==> src/rtl/peak_pkg.sv <==
// Shared types for the peak tracker slice: comparator width, FSM state
// encoding and the sample type.
package peak_pkg;

    localparam int CMP_W = 4;

    typedef enum logic {
        ACCUM  = 1'b0,
        REPORT = 1'b1
    } peak_state_t;

    typedef logic [CMP_W-1:0] sample_t;

endpackage

==> src/rtl/peak_tracker_cmp.sv <==
// 4-bit unsigned magnitude comparator: gt is high when a is strictly
// greater than b.
module peak_tracker_cmp
    import peak_pkg::*;
(
    input  logic [CMP_W-1:0] a,
    input  logic [CMP_W-1:0] b,
    output logic             gt
);

    assign gt = (a > b);

endmodule

==> src/rtl/peak_tracker.sv <==
// Windowed running-maximum tracker over WIN_LEN samples, reporting max and
// first index per window. Define PEAK_TRACKER_MIN_EN to also track the minimum.
module peak_tracker
    import peak_pkg::*;
#(
    parameter int DATA_W  = 4,
    parameter int WIN_LEN = 8,
    parameter int IDX_W   = $clog2(WIN_LEN)
) (
    input  logic              clk,
    input  logic              rst_n,
    input  logic              clear,
    input  logic              in_valid,
    output logic              in_ready,
    input  logic [DATA_W-1:0] in_data,
    output logic              out_valid,
    input  logic              out_ready,
    output logic [DATA_W-1:0] out_max,
    output logic [IDX_W-1:0]  out_idx,
    output logic [DATA_W-1:0] out_min,
    output logic              busy
);

    if (DATA_W != CMP_W) begin : g_bad_width
        $error("peak_tracker: DATA_W must equal the comparator width");
    end
    if ((WIN_LEN < 2) || (WIN_LEN > 256)) begin : g_bad_win
        $error("peak_tracker: WIN_LEN must be within 2..256");
    end

    localparam logic [IDX_W-1:0] LAST_IDX = IDX_W'(WIN_LEN - 1);

    peak_state_t      state_r;
    logic [IDX_W-1:0] count_r;
    sample_t          max_r;
    logic [IDX_W-1:0] idx_r;
    logic             accept_s;
    logic             first_s;
    logic             gt_max_s;

    assign accept_s = in_valid && (state_r == ACCUM);
    assign first_s  = (count_r == {IDX_W{1'b0}});

    // All magnitude decisions go through the shared comparator block.
    peak_tracker_cmp u_cmp_max (
        .a  (sample_t'(in_data)),
        .b  (max_r),
        .gt (gt_max_s)
    );

    // Window FSM and sample counter; clear outranks every handshake.
    always_ff @(posedge clk or negedge rst_n) begin
        if (!rst_n) begin
            state_r <= ACCUM;
            count_r <= {IDX_W{1'b0}};
        end else if (clear) begin
            state_r <= ACCUM;
            count_r <= {IDX_W{1'b0}};
        end else begin
            case (state_r)
                ACCUM: begin
                    if (accept_s) begin
                        if (count_r == LAST_IDX) begin
                            count_r <= {IDX_W{1'b0}};
                            state_r <= REPORT;
                        end else begin
                            count_r <= count_r + {{(IDX_W-1){1'b0}}, 1'b1};
                        end
                    end
                end
                REPORT: begin
                    if (out_ready) begin
                        state_r <= ACCUM;
                    end
                end
                default: begin
                    state_r <= ACCUM;
                    count_r <= {IDX_W{1'b0}};
                end
            endcase
        end
    end

    // Running maximum; ties keep the earlier index since they are not greater.
    always_ff @(posedge clk or negedge rst_n) begin
        if (!rst_n) begin
            max_r <= {CMP_W{1'b0}};
            idx_r <= {IDX_W{1'b0}};
        end else if (accept_s && !clear) begin
            if (first_s) begin
                max_r <= sample_t'(in_data);
                idx_r <= {IDX_W{1'b0}};
            end else if (gt_max_s) begin
                max_r <= sample_t'(in_data);
                idx_r <= count_r;
            end
        end
    end

`ifdef PEAK_TRACKER_MIN_EN
    sample_t min_r;
    logic    lt_min_s;

    peak_tracker_cmp u_cmp_min (
        .a  (min_r),
        .b  (sample_t'(in_data)),
        .gt (lt_min_s)
    );

    // Running minimum, loaded on the first sample and on strictly smaller ones.
    always_ff @(posedge clk or negedge rst_n) begin
        if (!rst_n) begin
            min_r <= {CMP_W{1'b0}};
        end else if (accept_s && !clear) begin
            if (first_s || lt_min_s) begin
                min_r <= sample_t'(in_data);
            end
        end
    end

    assign out_min = DATA_W'(min_r);
`else
    assign out_min = {DATA_W{1'b0}};
`endif

    assign in_ready  = (state_r == ACCUM);
    assign out_valid = (state_r == REPORT);
    assign out_max   = DATA_W'(max_r);
    assign out_idx   = idx_r;
    assign busy      = (count_r != {IDX_W{1'b0}}) || (state_r == REPORT);

endmodule

==> config.mk <==
export PLATFORM = asap7
export DESIGN_NAME = peak_tracker
export DESIGN_NICKNAME = d
export VERILOG_FILES = /design/src/rtl/peak_pkg.sv /design/src/rtl/peak_tracker_cmp.sv /design/src/rtl/peak_tracker.sv
export SDC_FILE = /design/constraint.sdc
export NUM_CORES = 1
export LEC_CHECK = 0
export ABC_AREA = 1
export BUFFER_PORTS_ARGS = -buffer_cell BUFx2_ASAP7_75t_R
export CAP_MARGIN = 20
export CORE_ASPECT_RATIO = 0.75
export CORE_MARGIN = 1
export CORE_UTILIZATION = 30
export CORNER = TC
export CTS_BUF_LIST = BUFx2_ASAP7_75t_R BUFx4_ASAP7_75t_R BUFx8_ASAP7_75t_R
export CTS_CLUSTER_SIZE = 40
export DETAILED_ROUTE_END_ITERATION = 6
export HOLD_SLACK_MARGIN = 10.0
export MAX_ROUTING_LAYER = M5
export SLEW_MARGIN = 40
export SYNTH_ARGS = -nofsm -noshare
export SYNTH_HDL_FRONTEND = slang
export SYNTH_SLANG_ARGS = --single-unit
==> constraint.sdc <==
# times in ps, capacitances in fF
create_clock -name clk -period 270 [get_ports clk]
set_clock_uncertainty 15 [all_clocks]
set_input_delay 54 -clock clk [delete_from_list [all_inputs] [get_ports clk]]
set_output_delay 54 -clock clk [all_outputs]
set_load 10 [all_outputs]
==> asap7_excerpts/config.mk <==
# Excerpt of asap7/config.mk
# A value set with ?= is a default, which the design's own settings replace.
export DONT_USE_CELLS          = *x1p*_ASAP7* *xp*_ASAP7*
export DONT_USE_CELLS          += SDF* ICG*
export IO_PLACER_H             ?= M4
export IO_PLACER_V             ?= M5
export PLACE_DENSITY ?= 0.60
export MIN_ROUTING_LAYER       ?= M2
export MIN_CLK_ROUTING_LAYER   ?= M4
export MAX_ROUTING_LAYER       ?= M7
==> asap7_excerpts/tech.lef <==
# Excerpt of asap7/lef/asap7_tech_1x_201209.lef
LAYER M2
  TYPE ROUTING ;
  DIRECTION HORIZONTAL ;
  WIDTH 0.018 ;
  PITCH 0.045 0.036 ;
END M2
LAYER M3
  TYPE ROUTING ;
  DIRECTION VERTICAL ;
  PITCH 0.036 ;
  WIDTH 0.018 ;
END M3
LAYER M4
  TYPE ROUTING ;
  DIRECTION HORIZONTAL ;
  PITCH 0.048 ;
  WIDTH 0.024 ;
END M4
LAYER M5
  TYPE ROUTING ;
  DIRECTION VERTICAL ;
  PITCH 0.048 ;
  WIDTH 0.024 ;
END M5
LAYER M6
  TYPE ROUTING ;
  DIRECTION HORIZONTAL ;
  PITCH 0.064 ;
  WIDTH 0.032 ;
END M6
LAYER M7
  TYPE ROUTING ;
  DIRECTION VERTICAL ;
  PITCH 0.064 ;
  WIDTH 0.032 ;
  TYPE ROUTING ;
  DIRECTION VERTICAL ;
END M7
# Excerpt of asap7/lef/asap7sc7p5t_28_R_1x_220121a.lef
SITE asap7sc7p5t
  CLASS CORE ;
  SIZE 0.054 BY 0.270 ;
END asap7sc7p5t
==> asap7_excerpts/setRC.tcl <==
# Excerpt of asap7/setRC.tcl
# kohm/um and fF/um, for estimates until the routed wires are extracted.
set_layer_rc -layer M2 -resistance 4.62311E-02 -capacitance 1.84542E-01
set_layer_rc -layer M3 -resistance 3.63251E-02 -capacitance 1.53955E-01
set_layer_rc -layer M4 -resistance 2.03083E-02 -capacitance 1.89434E-01
set_layer_rc -layer M5 -resistance 1.93005E-02 -capacitance 1.71593E-01
set_layer_rc -layer M6 -resistance 1.18619E-02 -capacitance 1.76146E-01
set_layer_rc -layer M7 -resistance 1.25311E-02 -capacitance 1.47030E-01
set_wire_rc -signal -resistance 3.23151E-02 -capacitance 1.73323E-01
set_wire_rc -clock -resistance 5.13971E-02 -capacitance 1.44549E-01
==> asap7_excerpts/cells.lib <==
/* Excerpt of the cell library that the flow read, with its values unchanged. It holds, for a
   selection of cell families, the type with the most total area after synthesis (run 1). Some cells
   of the worst setup path after synthesis (run 1) are included. Some of that path's arcs have their
   delay table, with only the index points near the path's slews and loads. Where several tables fit
   an arc's edges, the slowest sets its delay; tables that set no delay on this path are left out.
   Further tables are examples, with their first few index points only. Units and nominal
   conditions, the same in each file, are given once. Everything else is left out. */
/* asap7/lib/NLDM/asap7sc7p5t_AO_RVT_TT_nldm_211120.lib.gz */
library (asap7sc7p5t_AO_RVT_TT_nldm_211120) {
  delay_model : table_lookup;
  capacitive_load_unit (1,ff);
  leakage_power_unit : "1pW";
  time_unit : "1ps";
  voltage_unit : "1V";
  nom_temperature : 25;
  nom_voltage : 0.7;
  operating_conditions (PVT_0P7V_25C) {
    process : 1;
    temperature : 25;
    voltage : 0.7;
  }
  lu_table_template (delay_template_7x7_x1) {
    variable_1 : input_net_transition;
    variable_2 : total_output_net_capacitance;
  }
  cell (AO21x1_ASAP7_75t_R) {
    area : 0.08748;
    pin (Y) {
      direction : output;
      function : "(A1 * A2) + (B)";
      timing () {
        related_pin : "B";
        timing_sense : positive_unate;
        timing_type : combinational;
        when : "(!A1 * A2)";
        cell_rise (delay_template_7x7_x1) {
          index_1 ("5, 10, 20");
          index_2 ("0.72, 1.44");
          values ( \
            "13.7514, 16.8361", \
            "15.5146, 18.6053", \
            "18.483, 21.5831" \
          );
        }
      }
    }
    pin (A1) {
      direction : input;
      capacitance : 0.556025;
    }
    pin (A2) {
      direction : input;
      capacitance : 0.57002;
    }
    pin (B) {
      direction : input;
      capacitance : 0.570737;
    }
  }
  cell (AOI211x1_ASAP7_75t_R) {
    area : 0.17496;
    leakage_power () {
      value : 89.8689;
    }
    pin (Y) {
      direction : output;
      function : "(!A1 * !B * !C) + (!A2 * !B * !C)";
    }
    pin (A1) {
      direction : input;
      capacitance : 0.821352;
    }
    pin (A2) {
      direction : input;
      capacitance : 0.905058;
    }
    pin (B) {
      direction : input;
      capacitance : 0.880672;
    }
    pin (C) {
      direction : input;
      capacitance : 0.96419;
    }
  }
}
/* asap7/lib/NLDM/asap7sc7p5t_INVBUF_RVT_TT_nldm_220122.lib.gz */
library (asap7sc7p5t_INVBUF_RVT_TT_nldm_211120) {
  cell (INVx1_ASAP7_75t_R) {
    area : 0.04374;
    leakage_power () {
      value : 51.1588;
    }
    pin (Y) {
      direction : output;
      function : "!A";
    }
    pin (A) {
      direction : input;
      capacitance : 0.619928;
    }
  }
}
/* asap7/lib/NLDM/asap7sc7p5t_OA_RVT_TT_nldm_211120.lib.gz */
library (asap7sc7p5t_OA_RVT_TT_nldm_211120) {
  lu_table_template (delay_template_7x7_x1) {
    variable_1 : input_net_transition;
    variable_2 : total_output_net_capacitance;
  }
  cell (OA21x2_ASAP7_75t_R) {
    area : 0.10206;
    pin (Y) {
      direction : output;
      function : "(A1 * B) + (A2 * B)";
      timing () {
        related_pin : "A1";
        timing_sense : positive_unate;
        timing_type : combinational;
        cell_rise (delay_template_7x7_x1) {
          index_1 ("80, 160, 320");
          index_2 ("1.44, 2.88, 5.76");
          values ( \
            "39.0918, 42.889, 49.3248", \
            "49.5126, 53.5061, 60.0619", \
            "62.9081, 67.4055, 74.4146" \
          );
        }
      }
    }
    pin (A1) {
      direction : input;
      capacitance : 0.554684;
    }
    pin (A2) {
      direction : input;
      capacitance : 0.584891;
    }
    pin (B) {
      direction : input;
      capacitance : 0.572654;
    }
  }
}
/* asap7/lib/NLDM/asap7sc7p5t_SEQ_RVT_TT_nldm_220123.lib */
library (asap7sc7p5t_SEQ_RVT_TT_nldm_220123) {
  lu_table_template (delay_template_7x7) {
    variable_1 : input_net_transition;
    variable_2 : total_output_net_capacitance;
  }
  power_lut_template (passive_power_template_7x1) {
    variable_1 : input_transition_time;
  }
  cell (DFFASRHQNx1_ASAP7_75t_R) {
    area : 0.37908;
    leakage_power () {
      value : 288.555;
    }
    pin (QN) {
      direction : output;
      function : "IQN";
      timing () {
        related_pin : "CLK";
        timing_sense : non_unate;
        timing_type : rising_edge;
        cell_fall (delay_template_7x7) {
          index_1 ("5, 10");
          index_2 ("11.52, 23.04");
          values ( \
            "102.26, 141.037", \
            "103.994, 142.767" \
          );
        }
      }
    }
    pin (CLK) {
      direction : input;
      capacitance : 0.462899;
      internal_power () {
        when : "(!D * !RESETN * !SETN * !QN)";
        rise_power (passive_power_template_7x1) {
          index_1 ("5, 10, 20");
          values ( \
            "0.267014, 0.264108, 0.259228" \
          );
        }
      }
    }
    pin (D) {
      direction : input;
      capacitance : 0.561679;
    }
    pin (RESETN) {
      direction : input;
      capacitance : 0.73979;
    }
    pin (SETN) {
      direction : input;
      capacitance : 1.07945;
    }
    ff (IQN,IQNN) {
      clear : "!SETN";
      clocked_on : "CLK";
      next_state : "!D";
      preset : "!RESETN";
    }
  }
}
/* asap7/lib/NLDM/asap7sc7p5t_SIMPLE_RVT_TT_nldm_211120.lib.gz */
library (asap7sc7p5t_SIMPLE_RVT_TT_nldm_211120) {
  lu_table_template (delay_template_7x7_x1) {
    variable_1 : input_net_transition;
    variable_2 : total_output_net_capacitance;
  }
  cell (AND2x2_ASAP7_75t_R) {
    area : 0.08748;
    pin (Y) {
      direction : output;
      function : "(A * B)";
      timing () {
        related_pin : "B";
        timing_sense : positive_unate;
        timing_type : combinational;
        cell_rise (delay_template_7x7_x1) {
          index_1 ("5, 10, 20");
          index_2 ("1.44, 2.88");
          values ( \
            "19.3874, 22.9997", \
            "21.042, 24.6474", \
            "24.0901, 27.6689" \
          );
        }
      }
    }
    pin (A) {
      direction : input;
      capacitance : 0.483326;
    }
    pin (B) {
      direction : input;
      capacitance : 0.526322;
    }
  }
  cell (NAND2x1_ASAP7_75t_R) {
    area : 0.08748;
    leakage_power () {
      value : 91.2355;
    }
    pin (Y) {
      direction : output;
      function : "(!A) + (!B)";
    }
    pin (A) {
      direction : input;
      capacitance : 0.990183;
    }
    pin (B) {
      direction : input;
      capacitance : 0.990331;
    }
  }
  cell (NOR2x2_ASAP7_75t_R) {
    area : 0.1458;
    leakage_power () {
      value : 164.126;
    }
    pin (Y) {
      direction : output;
      function : "(!A * !B)";
    }
    pin (A) {
      direction : input;
      capacitance : 1.93079;
    }
    pin (B) {
      direction : input;
      capacitance : 2.05083;
    }
  }
}
# == Use of the excerpt's cells after synthesis (run 1) ==
# synth_cell_usage
cell_type,n,area_um2
DFFASRHQNx1,11,4.170
AOI211x1,7,1.225
NOR2x2,8,1.166
INVx1,14,0.612
NAND2x1,6,0.525
AND2x2,2,0.175
OA21x2,1,0.102
AO21x1,1,0.087
other types (11),31,2.989
all cells,81,11.052

# == Slew, load and delay along the worst setup path after synthesis (run 1) ==
# Ideal clock, no wire load.
# synth_path_start
kind,register -> register
launch_clk_at_ps,0.0
# synth_path_arcs
cell_type,pins,edge_in_out,input_transition_ps,fanout,load_fF,arc_delay_ps
DFFASRHQNx1,CLK -> QN,rise -> fall,0.0,4,12.11,102.5
INVx1,A -> Y,fall -> rise,95.6,4,11.59,83.7
OA21x2,A1 -> Y,rise -> rise,114.9,2,0.93,42.3
AND2x2,B -> Y,rise -> rise,13.1,1,0.56,19.8
AO21x1,B -> Y,rise -> rise,8.5,1,0.56,14.3
# synth_capture
arrival_ps,262.6
required_time_ps,235.4
path_slack_ps,-27.2

==> results.md, run 1 <==
* Total CTS buffers at 3
* Critical path arrival at 191 ps
* First-pass GRT wire length at 339 um
* Largest family of logic cells by synthesized area: simple AND/OR/NAND/NOR gates
* WL final at 195 um
* Period utilization at 96.2%
* Worst vdd ir at 2.19 mV
* Reg2reg setup slack at 15 ps
* Hpwl dp at 165 um
* Compound-Gate Fraction of Synth Area at 25.5%
* Die area at 65.4 sq um
* FF-to-FF End: out_idx[2]
* Reg area at 4.17 sq um
* Post-synthesis xor/xnor area fraction at 0%
* Dominant synthesized flop cell: DFFASRHQNx1
* Final setup viols at 0
* Worst Path Max Fanout at 2
* Post-synthesis simple-gate area fraction at 26.6%
* Vias in the first global route at 735
* Number of routed nets with antenna violations at 0
* Critical Path Start Type: flop
* Worst Setup End Kind: output port
* Cell family with most CP delay: flip-flops
* Vias at 763
* Die Wd at 9.01 um
* Unique cell type count in the Yosys netlist at 19
* Top cells by count, synth: INVx1, DFFASRHQNx1, AOI21x1, NOR2x2
* CP peak stage delay at 66 ps
* Pwr/cell area at 12500 nW/um^2
* Syn-to-layout area delta at 31.0%
* Yosys top cell by area: DFFASRHQNx1
* Max Cap Viol at 0
* Slew HR at 74.6%
* Crit path max-delay cell type: DFFASRHQNx1
* Synth area leaders: DFFASRHQNx1, AOI211x1, NOR2x2
* DRC at 0
* Iter 0 DRT Violations at 15
* Skew-Pair Late Insertion Delay at 40 ps
* Drt pass-1 iters at 2
* Asr flop ratio synth at 100%
* GRT Residual Overflow at 0
* Placeable core area at 35.7 sq um
* Drt wl/cell at 1.27 um
* ANT cells at 0
* RSZ-0062 raised after global routing: no
* CTS tree: done
* Reg2reg path depth at 6
* Area of the multi-input gates at 5.76 sq um
* Top cell by count, worst path: NAND2x1
* Post-layout min period at 260 ps
* Syn avg cell area at 0.136 sq um
* Clock Tree Root: BUFx2
* Setup TNS at 0 ps
* Die Y at 7.26 um
* Sequential share of the synthesized area at 37.7%
* Synth Register Bits at 11
* FP Rows at 19
* Cells after Synth at 81
* CTS Buffer Depth at 2
* RR Startpoint: out_max[2]
* Pin count of the biggest net entering global routing at 12
* Cell with the most instances after synthesis: INVx1
* Final net count at 126
* Critical Path RT at 201 ps
* Input/output buffers at 18
* Yosys top cell area share at 37.7%
* Final number of hold-violating endpoints at 0
* Actual slew at the worst max-slew pin at 81.2 ps
* Worst-path clk slew at 21 ps
* Clk sinks at 11
* I/O pin cnt at 23
* Initial Util at 30.9%
* Post-synthesis adder-cell area fraction at 0%
* H-Tree Depth at 1
* Share of cells above drive strength 1 at 36.2%
* Crit path buffers/inverters at 1
* Filler cell count in the final layout at 198
* Cell Chain, Critical Path: NAND2x1 -> NOR2x1 -> NAND2x1 -> BUFx6f
* Leak pwr at 8.61 nW
* Tot GR Track Use at 5.57%
* Status: finished, final reports clean
* Peak Freq at 3.85 GHz
* Vias/cell at 4.95
* Post-route insts no fill at 154
* Placed cell count at 147
* Routability-driven placement congestion ratio at 0.495
* YS warnings at 1
* Final Max Slew Viols at 0
* WS Path Type: reg2out
* Post-Synthesis Cell Area at 11.1 sq um
* Hold Path Class: in2async
[layout by cell type, fill, tap and decap left out]
| master | synthesis | layout |
|---|---|---|
| AND2x2 | 2 | 2 |
| AND3x1 | 1 | 1 |
| AO21x1 | 1 | 1 |
| AO32x1 | 2 | 2 |
| AOI211x1 | 7 | 7 |
| AOI21x1 | 8 | 8 |
| BUFx2 | 5 | 22 |
| BUFx3 | 0 | 4 |
| BUFx6f | 0 | 1 |
| DFFASRHQNx1 | 11 | 11 |
| INVx1 | 14 | 13 |
| INVx2 | 1 | 2 |
| NAND2x1 | 6 | 6 |
| NAND2x2 | 2 | 2 |
| NOR2x1 | 7 | 7 |
| NOR2x2 | 8 | 8 |
| OA21x2 | 1 | 1 |
| OAI21x1 | 2 | 2 |
| OR3x1 | 1 | 1 |
| TIEHIx1 | 1 | 11 |
| TIELOx1 | 1 | 4 |
[layer usage]
layer	global-route usage (%)	wire length [um]
M2	10.7	85
M3	6.88	86
M4	1.61	13
M5	1.94	10
M6	-	0
M7	-	0
[registers in the layout (all words and copies together), names as in the netlist]
| signal | count |
|---|---|
| out_idx | 3 |
| out_valid | 1 |
| count_r | 3 |
| out_max | 4 |
[timing repair]
item                                    4_1_cts  5_1_grt
hold buffers                                  1        0
pin swaps                                     1        2
cloned                                        0        0
setup buffers                                 2        0
endpoints found under the setup margin        1        1
resized for setup                             2        1
endpoints found under the hold margin        11        0
[stage by stage]
| stage | instance area (sq um) | utilization [%] | total power [mW] | hold WS (ps) | setup WS (ps) |
|---|---|---|---|---|---|
| 5_1_grt | 14.5 | 40.5 | 0.187 | 12.1 | 0.845 |
| 6_report | 14.5 | 40.5 | 0.181 | 10.5 | 10.3 |
| 2_1_floorplan | 11.6 | - | 0.133 | 17.8 | 2.38 |
| 4_1_cts | 14.4 | 40.4 | 0.182 | 10.6 | 4.13 |
| 3_5_place_dp | 13.9 | 38.8 | 0.149 | 44.0 | 14.4 |
| 3_3_place_gp | 13.9 | 38.8 | 0.149 | 43.8 | 18.0 |
[power by group]
part           switching, mW  internal, mW
Combinational         0.0691        0.0264
Sequential           0.00554        0.0488
Clock                 0.0160        0.0150
Total                 0.0906        0.0902
[worst max-delay path by stage]
stage          startpoint          to  slack [ps]  depth (start not counted)
2_1_floorplan   out_valid  count_r[0]           2                          4
3_3_place_gp   in_data[2]  out_idx[2]          18                          7
3_5_place_dp   in_data[2]  out_idx[2]          14                          7
4_1_cts        count_r[0]        busy           4                          4
5_1_grt        count_r[1]        busy         0.8                          4
6_report       count_r[1]        busy          10                          4
[area by class of cell]
| class | instances | area share [%] |
|---|---|---|
| Tap cell | 38 | 7.65 |
| Sequential cell | 11 | 28.8 |
| Multi-Input combinational cell | 48 | 39.8 |
| Timing Repair Buffer | 23 | 12.5 |
| Inverter | 15 | 4.73 |
| Clock buffer | 4 | 2.01 |
| Tie cell | 15 | 4.53 |
[cell families after synthesis]
family	after synthesis
AND/OR/NAND/NOR	27
AO/OA/AOI/OAI	21
buffers and inverters	20
flip-flops	11
other	2
No activity file was read; power rests on OpenSTA's default activity.
==> run 2: changes to the inputs <==
RECOVER_POWER = 100   (was not set)
==> results.md, run 2 (same netlist as run 1, synthesis figures left out) <==
* Routability-driven placement congestion ratio at 0.495
* Clock power frac at 17.1%
* Final Max Slew Viols at 0
* Area of placed instances at 13.9 sq um
* Final number of hold-violating endpoints at 0
* Clock Tree Root: BUFx2
* Max reg flops at 4
* Top cell by count, worst path: NAND2x1
* Syn-to-layout area delta at 30.7%
* Sequential group share of total power at 30.1%
* Iter 0 DRT Violations at 15
* Status: finished, final reports clean
* Cell family with most CP delay: flip-flops
* Drt pass-1 iters at 2
* Worst-path clk slew at 21 ps
* Area of the multi-input gates at 5.76 sq um
* Cell Chain, Critical Path: NAND2x1 -> NOR2x1 -> NAND2x1 -> BUFx6f
* CP peak stage delay at 66 ps
* CTS tree: done
* FP Rows at 19
* Worst Path Max Fanout at 2
* Total CTS buffers at 3
* Pwr/cell area at 12500 nW/um^2
* Worst vdd ir at 2.19 mV
* WL final at 195 um
* Vias at 763
* Max Cap Viol at 0
* Leading cell type in the layout, fill and taps excluded: BUFx2
* Leak pwr at 8.51 nW
* Tot GR Track Use at 5.57%
* Hold Path Class: in2async
* Slew HR at 74.6%
* Logic pwr share at 52.8%
* Finished Cell Area at 14.4 sq um
* Hpwl dp at 165 um
* Drt wl/cell at 1.27 um
* Sw Share at 50.1%
* Filler cell count in the final layout at 196
* Number of routed nets with antenna violations at 0
* Reg area at 4.17 sq um
* Period utilization at 96.1%
* Vias in the first global route at 735
* Pin count of the biggest net entering global routing at 12
* Die area at 65.4 sq um
* Input/output buffers at 18
* Setup TNS at 0 ps
* Share of cells above drive strength 1 at 35.3%
* Critical Path RT at 201 ps
* Die Wd at 9.01 um
* Placeable core area at 35.7 sq um
* Tot Pwr at 0.181 mW
* Critical Path Start Type: flop
* Final setup viols at 0
* Vias/cell at 4.95
* Clk sinks at 11
* Crit path buffers/inverters at 1
* I/O pin cnt at 23
* Peak Freq at 3.85 GHz
* Critical path arrival at 190 ps
* WS Path Type: reg2out
* Most frequent cells in the layout: BUFx2, INVx1, DFFASRHQNx1, TIEHIx1
* First-pass GRT wire length at 339 um
* Crit path max-delay cell type: DFFASRHQNx1
* Die Y at 7.26 um
* Final net count at 126
* Post-layout min period at 259 ps
* Actual slew at the worst max-slew pin at 81.2 ps
* Skew-Pair Late Insertion Delay at 40 ps
* Initial Util at 30.9%
* CTS Buffer Depth at 2
* Worst Setup End Kind: output port
* Net load switching power at 0.0905 mW
* GRT Residual Overflow at 0
* H-Tree Depth at 1
* RSZ-0062 raised after global routing: no
* Final hold slack at 10.5 ps
* DRC at 0
* Int Pwr at 0.0900 mW
* ANT cells at 0
-- run 2: per-layer routing --
layer | track usage, % | vias to the layer above | wire [um]
M7 | - | - | 0
M6 | - | 0 | 0
M5 | 1.94 | 0 | 10
M4 | 1.61 | 13 | 13
M3 | 6.88 | 35 | 86
M2 | 10.7 | 406 | 85
M1 | - | 309 | -
-- run 2: timing repair --
item / in CTS / in global routing
hold buffers: 1 / 0
resized for setup: 2 / 1
pin swaps: 1 / 2
gates cloned: 0 / 0
setup buffers: 2 / 0
endpoints found under the setup margin: 1 / 1
hold endpoints to repair: 11 / 0
-- run 2: power by group through the flow --
stage,combinational (mW),clock (mW),sequential [mW]
after detailed placement,0.0934,0,0.0556
after CTS,0.0960,0.0315,0.0544
final,0.0953,0.0310,0.0543
after floorplan,0.0782,0,0.0552
after global routing,0.0994,0.0330,0.0547
after global placement,0.0931,0,0.0554
-- run 2: metrics by stage --
| step | setup WS, ps | util (%) | instances |
|---|---|---|---|
| after global placement | 18.0 | 38.8 | 147 |
| after CTS | 4.13 | 40.4 | 154 |
| after detailed placement | 14.4 | 38.8 | 147 |
| after floorplan | 2.38 | - | 94 |
| final | 10.5 | 40.4 | 154 |
| after global routing | 1.11 | 40.4 | 154 |
-- run 2: cell type report --
type                            count  share of cell area [%]
Multi-Input combinational cell     48                    39.9
Sequential cell                    11                    28.9
Timing Repair Buffer               23                    12.4
Tap cell                           38                    7.67
Inverter                           15                    4.64
Tie cell                           15                    4.54
Clock buffer                        4                    2.02
-- run 2: worst paths after layout --
check / start / to / cells after the start / slack, ps
worst max-delay path: count_r[1] / busy / 4 / 11
worst min-delay path: rst_n / out_valid / 2 / 10
worst max register to register: out_max[2] / out_idx[2] / 6 / 15
worst min register to register: out_idx[0] / out_idx[0] / 3 / 57
max in group asynchronous: rst_n / out_idx[0] / 2 / 212
min in group clk: in_data[3] / out_max[3] / 3 / 25
==> run 3: changes to the inputs <==
ABC_AREA = not set   (was 1)
==> results.md, run 3 <==
* Drt wl/cell at 1.38 um
* H-Tree Depth at 1
* WL final at 186 um
* Leading cell type in the layout, fill and taps excluded: BUFx2
* Final net count at 111
* Pin count of the biggest net entering global routing at 12
* Max reg flops at 4
* Synth area leaders: DFFASRHQNx1, AO211x2, OA21x2
* WS Path Type: reg2out
* DR WL M3 at 80 um
* Routability-driven placement congestion ratio at 0.543
* Crit path max-delay cell type: DFFASRHQNx1
* Die Wd at 8.53 um
* FP Rows at 17
* Most frequent cells in the layout: BUFx2, INVx1, DFFASRHQNx1, TIEHIx1
* Input/output buffers at 18
* I/O pin cnt at 23
* Core Util, Final at 43.2%
* Actual slew at the worst max-slew pin at 72.8 ps
* Iter 0 DRT Violations at 18
* Number of routed nets with antenna violations at 0
* Placeable core area at 29.7 sq um
* Post-layout min period at 262 ps
* Cells after Synth at 65
* Yosys top cell area share at 43.4%
* Worst Setup End Kind: output port
* Die Y at 6.90 um
* Final number of hold-violating endpoints at 0
* Reg2reg setup slack at 35 ps
* FF-to-FF End: out_idx[2]
* RSZ-0062 raised after global routing: no
* Cell with the most instances after synthesis: INVx1
* Die area at 58.9 sq um
* Final setup viols at 0
* Dominant synthesized flop cell: DFFASRHQNx1
* Share of cells above drive strength 1 at 47.5%
* Reg2reg path depth at 4
* CTS tree: done
* Period utilization at 97.0%
* WL M2 at 81 um
* Status: finished, final reports clean
* GRT Residual Overflow at 0
* Peak Freq at 3.82 GHz
* Sequential share of the synthesized area at 43.4%
* Vias/cell at 4.96
* CTS Buffer Depth at 2
* Final Max Slew Viols at 0
* Final hold slack at 11.7 ps
* Slew HR at 77.3%
* Worst vdd ir at 1.98 mV
* Pwr/cell area at 12800 nW/um^2
* Syn-to-layout area delta at 33.7%
* Vias at 670
* Synth Register Bits at 11
* Initial Util at 32.3%
* ANT cells at 0
* Asr flop ratio synth at 100%
* Critical Path RT at 201 ps
* Skew-Pair Late Insertion Delay at 40 ps
* Hold Path Class: in2async
* Total CTS buffers at 3
* First-pass GRT wire length at 312 um
* Clock Tree Root: BUFx2
* Vias in the first global route at 715
* DRC at 0
* Worst Path Max Fanout at 3
* Drt pass-1 iters at 2
* Critical path arrival at 193 ps
* DR WL M4 at 20 um
* RR Startpoint: out_max[0]
* Clk sinks at 11
* Hpwl dp at 155 um
* CP peak stage delay at 65 ps
* Critical Path Start Type: flop
* Syn avg cell area at 0.148 sq um
* Cell family with most CP delay: flip-flops
* Top cells by count, synth: INVx1, DFFASRHQNx1, AO211x2, OA21x2
* Filler cell count in the final layout at 188
* Yosys top cell by area: DFFASRHQNx1
* Tot GR Track Use at 5.54%
* Max Cap Viol at 0
* Unique cell type count in the Yosys netlist at 23
* Crit path buffers/inverters at 1
* Worst-path clk slew at 21 ps
* Post-Synthesis Cell Area at 9.61 sq um
* Leak pwr at 8.18 nW
* Cell Chain, Critical Path: AND3x2 -> NAND2x1 -> BUFx2
* YS warnings at 1
[run 3: cell types whose count changed after synthesis, moves of 5 or more]
cell      change
NOR2x1        -6
OA21x2        +5
AOI21x1       -6
AO211x2       +6
AOI211x1      -7
NOR2x2        -8
[run 3: cells by family after synthesis]
logic type	after synthesis	share of synthesized area, %
AOI/OAI and AO/OA	20	31.7
buffers and inverters	18	10.2
and+or+nand+nor	13	12.1
DFF	11	43.4
other	2	0.910
xor gates and xnor gates	1	1.67
[run 3: per-stage QoR]
| stage | power [mW] | instances | TNS (ps) | worst slack (ps) | area (sq um) |
|---|---|---|---|---|---|
| 2_1_floorplan | 0.119 | 78 | -83.0 | -13.9 | 10.2 |
| 3_3_place_gp | 0.134 | 128 | 0 | 35.8 | 12.3 |
| 3_5_place_dp | 0.134 | 128 | 0 | 32.7 | 12.3 |
| 4_1_cts | 0.166 | 134 | 0 | 3.44 | 12.8 |
| 5_1_grt | 0.170 | 135 | 0 | 0.277 | 12.8 |
| 6_report | 0.164 | 135 | 0 | 8.21 | 12.8 |
[run 3: area by class of cell]
type / count / area [sq um] / area share, %
inverters: 13 / 0.569 / 4.43
multi-input cells: 34 / 4.37 / 34.1
repair buffers: 24 / 1.79 / 14.0
well taps: 34 / 0.991 / 7.72
clock buffers: 4 / 0.292 / 2.27
flip-flops and latches: 11 / 4.17 / 32.5
tie cells: 15 / 0.656 / 5.11
[run 3: worst register-to-register path, stage delays in order, from the launching register on]
cell and delay (ps):
DFFASRHQNx1 64, OA211x2 45, OAI21x1 37, AO211x2 38, OA21x2 22
[run 3: power by group]
| part | total (mW) | internal, mW | switching (mW) |
|---|---|---|---|
| sequential | 0.0543 | 0.0491 | 0.00527 |
| clock | 0.0308 | 0.0150 | 0.0158 |
| combinational | 0.0790 | 0.0240 | 0.0550 |
| total | 0.164 | 0.0881 | 0.0760 |
[run 3: repair_timing]
action,4_1_cts,5_1_grt
resized for setup,0,0
hold buffers,2,0
endpoints found under the hold margin,12,0
setup endpoints to repair,0,1
setup buffers,0,1
[run 3: worst max-delay path by stage]
stage / from / end / slack (ps) / depth (start not counted)
2_1_floorplan: out_valid / out_max[2] / -14 / 5
3_3_place_gp: in_data[0] / out_idx[2] / 36 / 5
3_5_place_dp: in_data[0] / out_idx[2] / 33 / 5
4_1_cts: count_r[2] / busy / 3 / 3
5_1_grt: count_r[2] / busy / 0.3 / 3
6_report: count_r[2] / busy / 8 / 3
[run 3: metal layers]
| metal | vias to the layer above | GRT usage, % | part of all wire [%] |
|---|---|---|---|
| M5 | 0 | 0.508 | 1.6 |
| M4 | 8 | 2.93 | 11 |
| M6 | 0 | - | 0 |
| M3 | 40 | 7.58 | 43 |
| M7 | - | - | 0 |
| M2 | 354 | 9.94 | 44 |
| M1 | 268 | - | - |
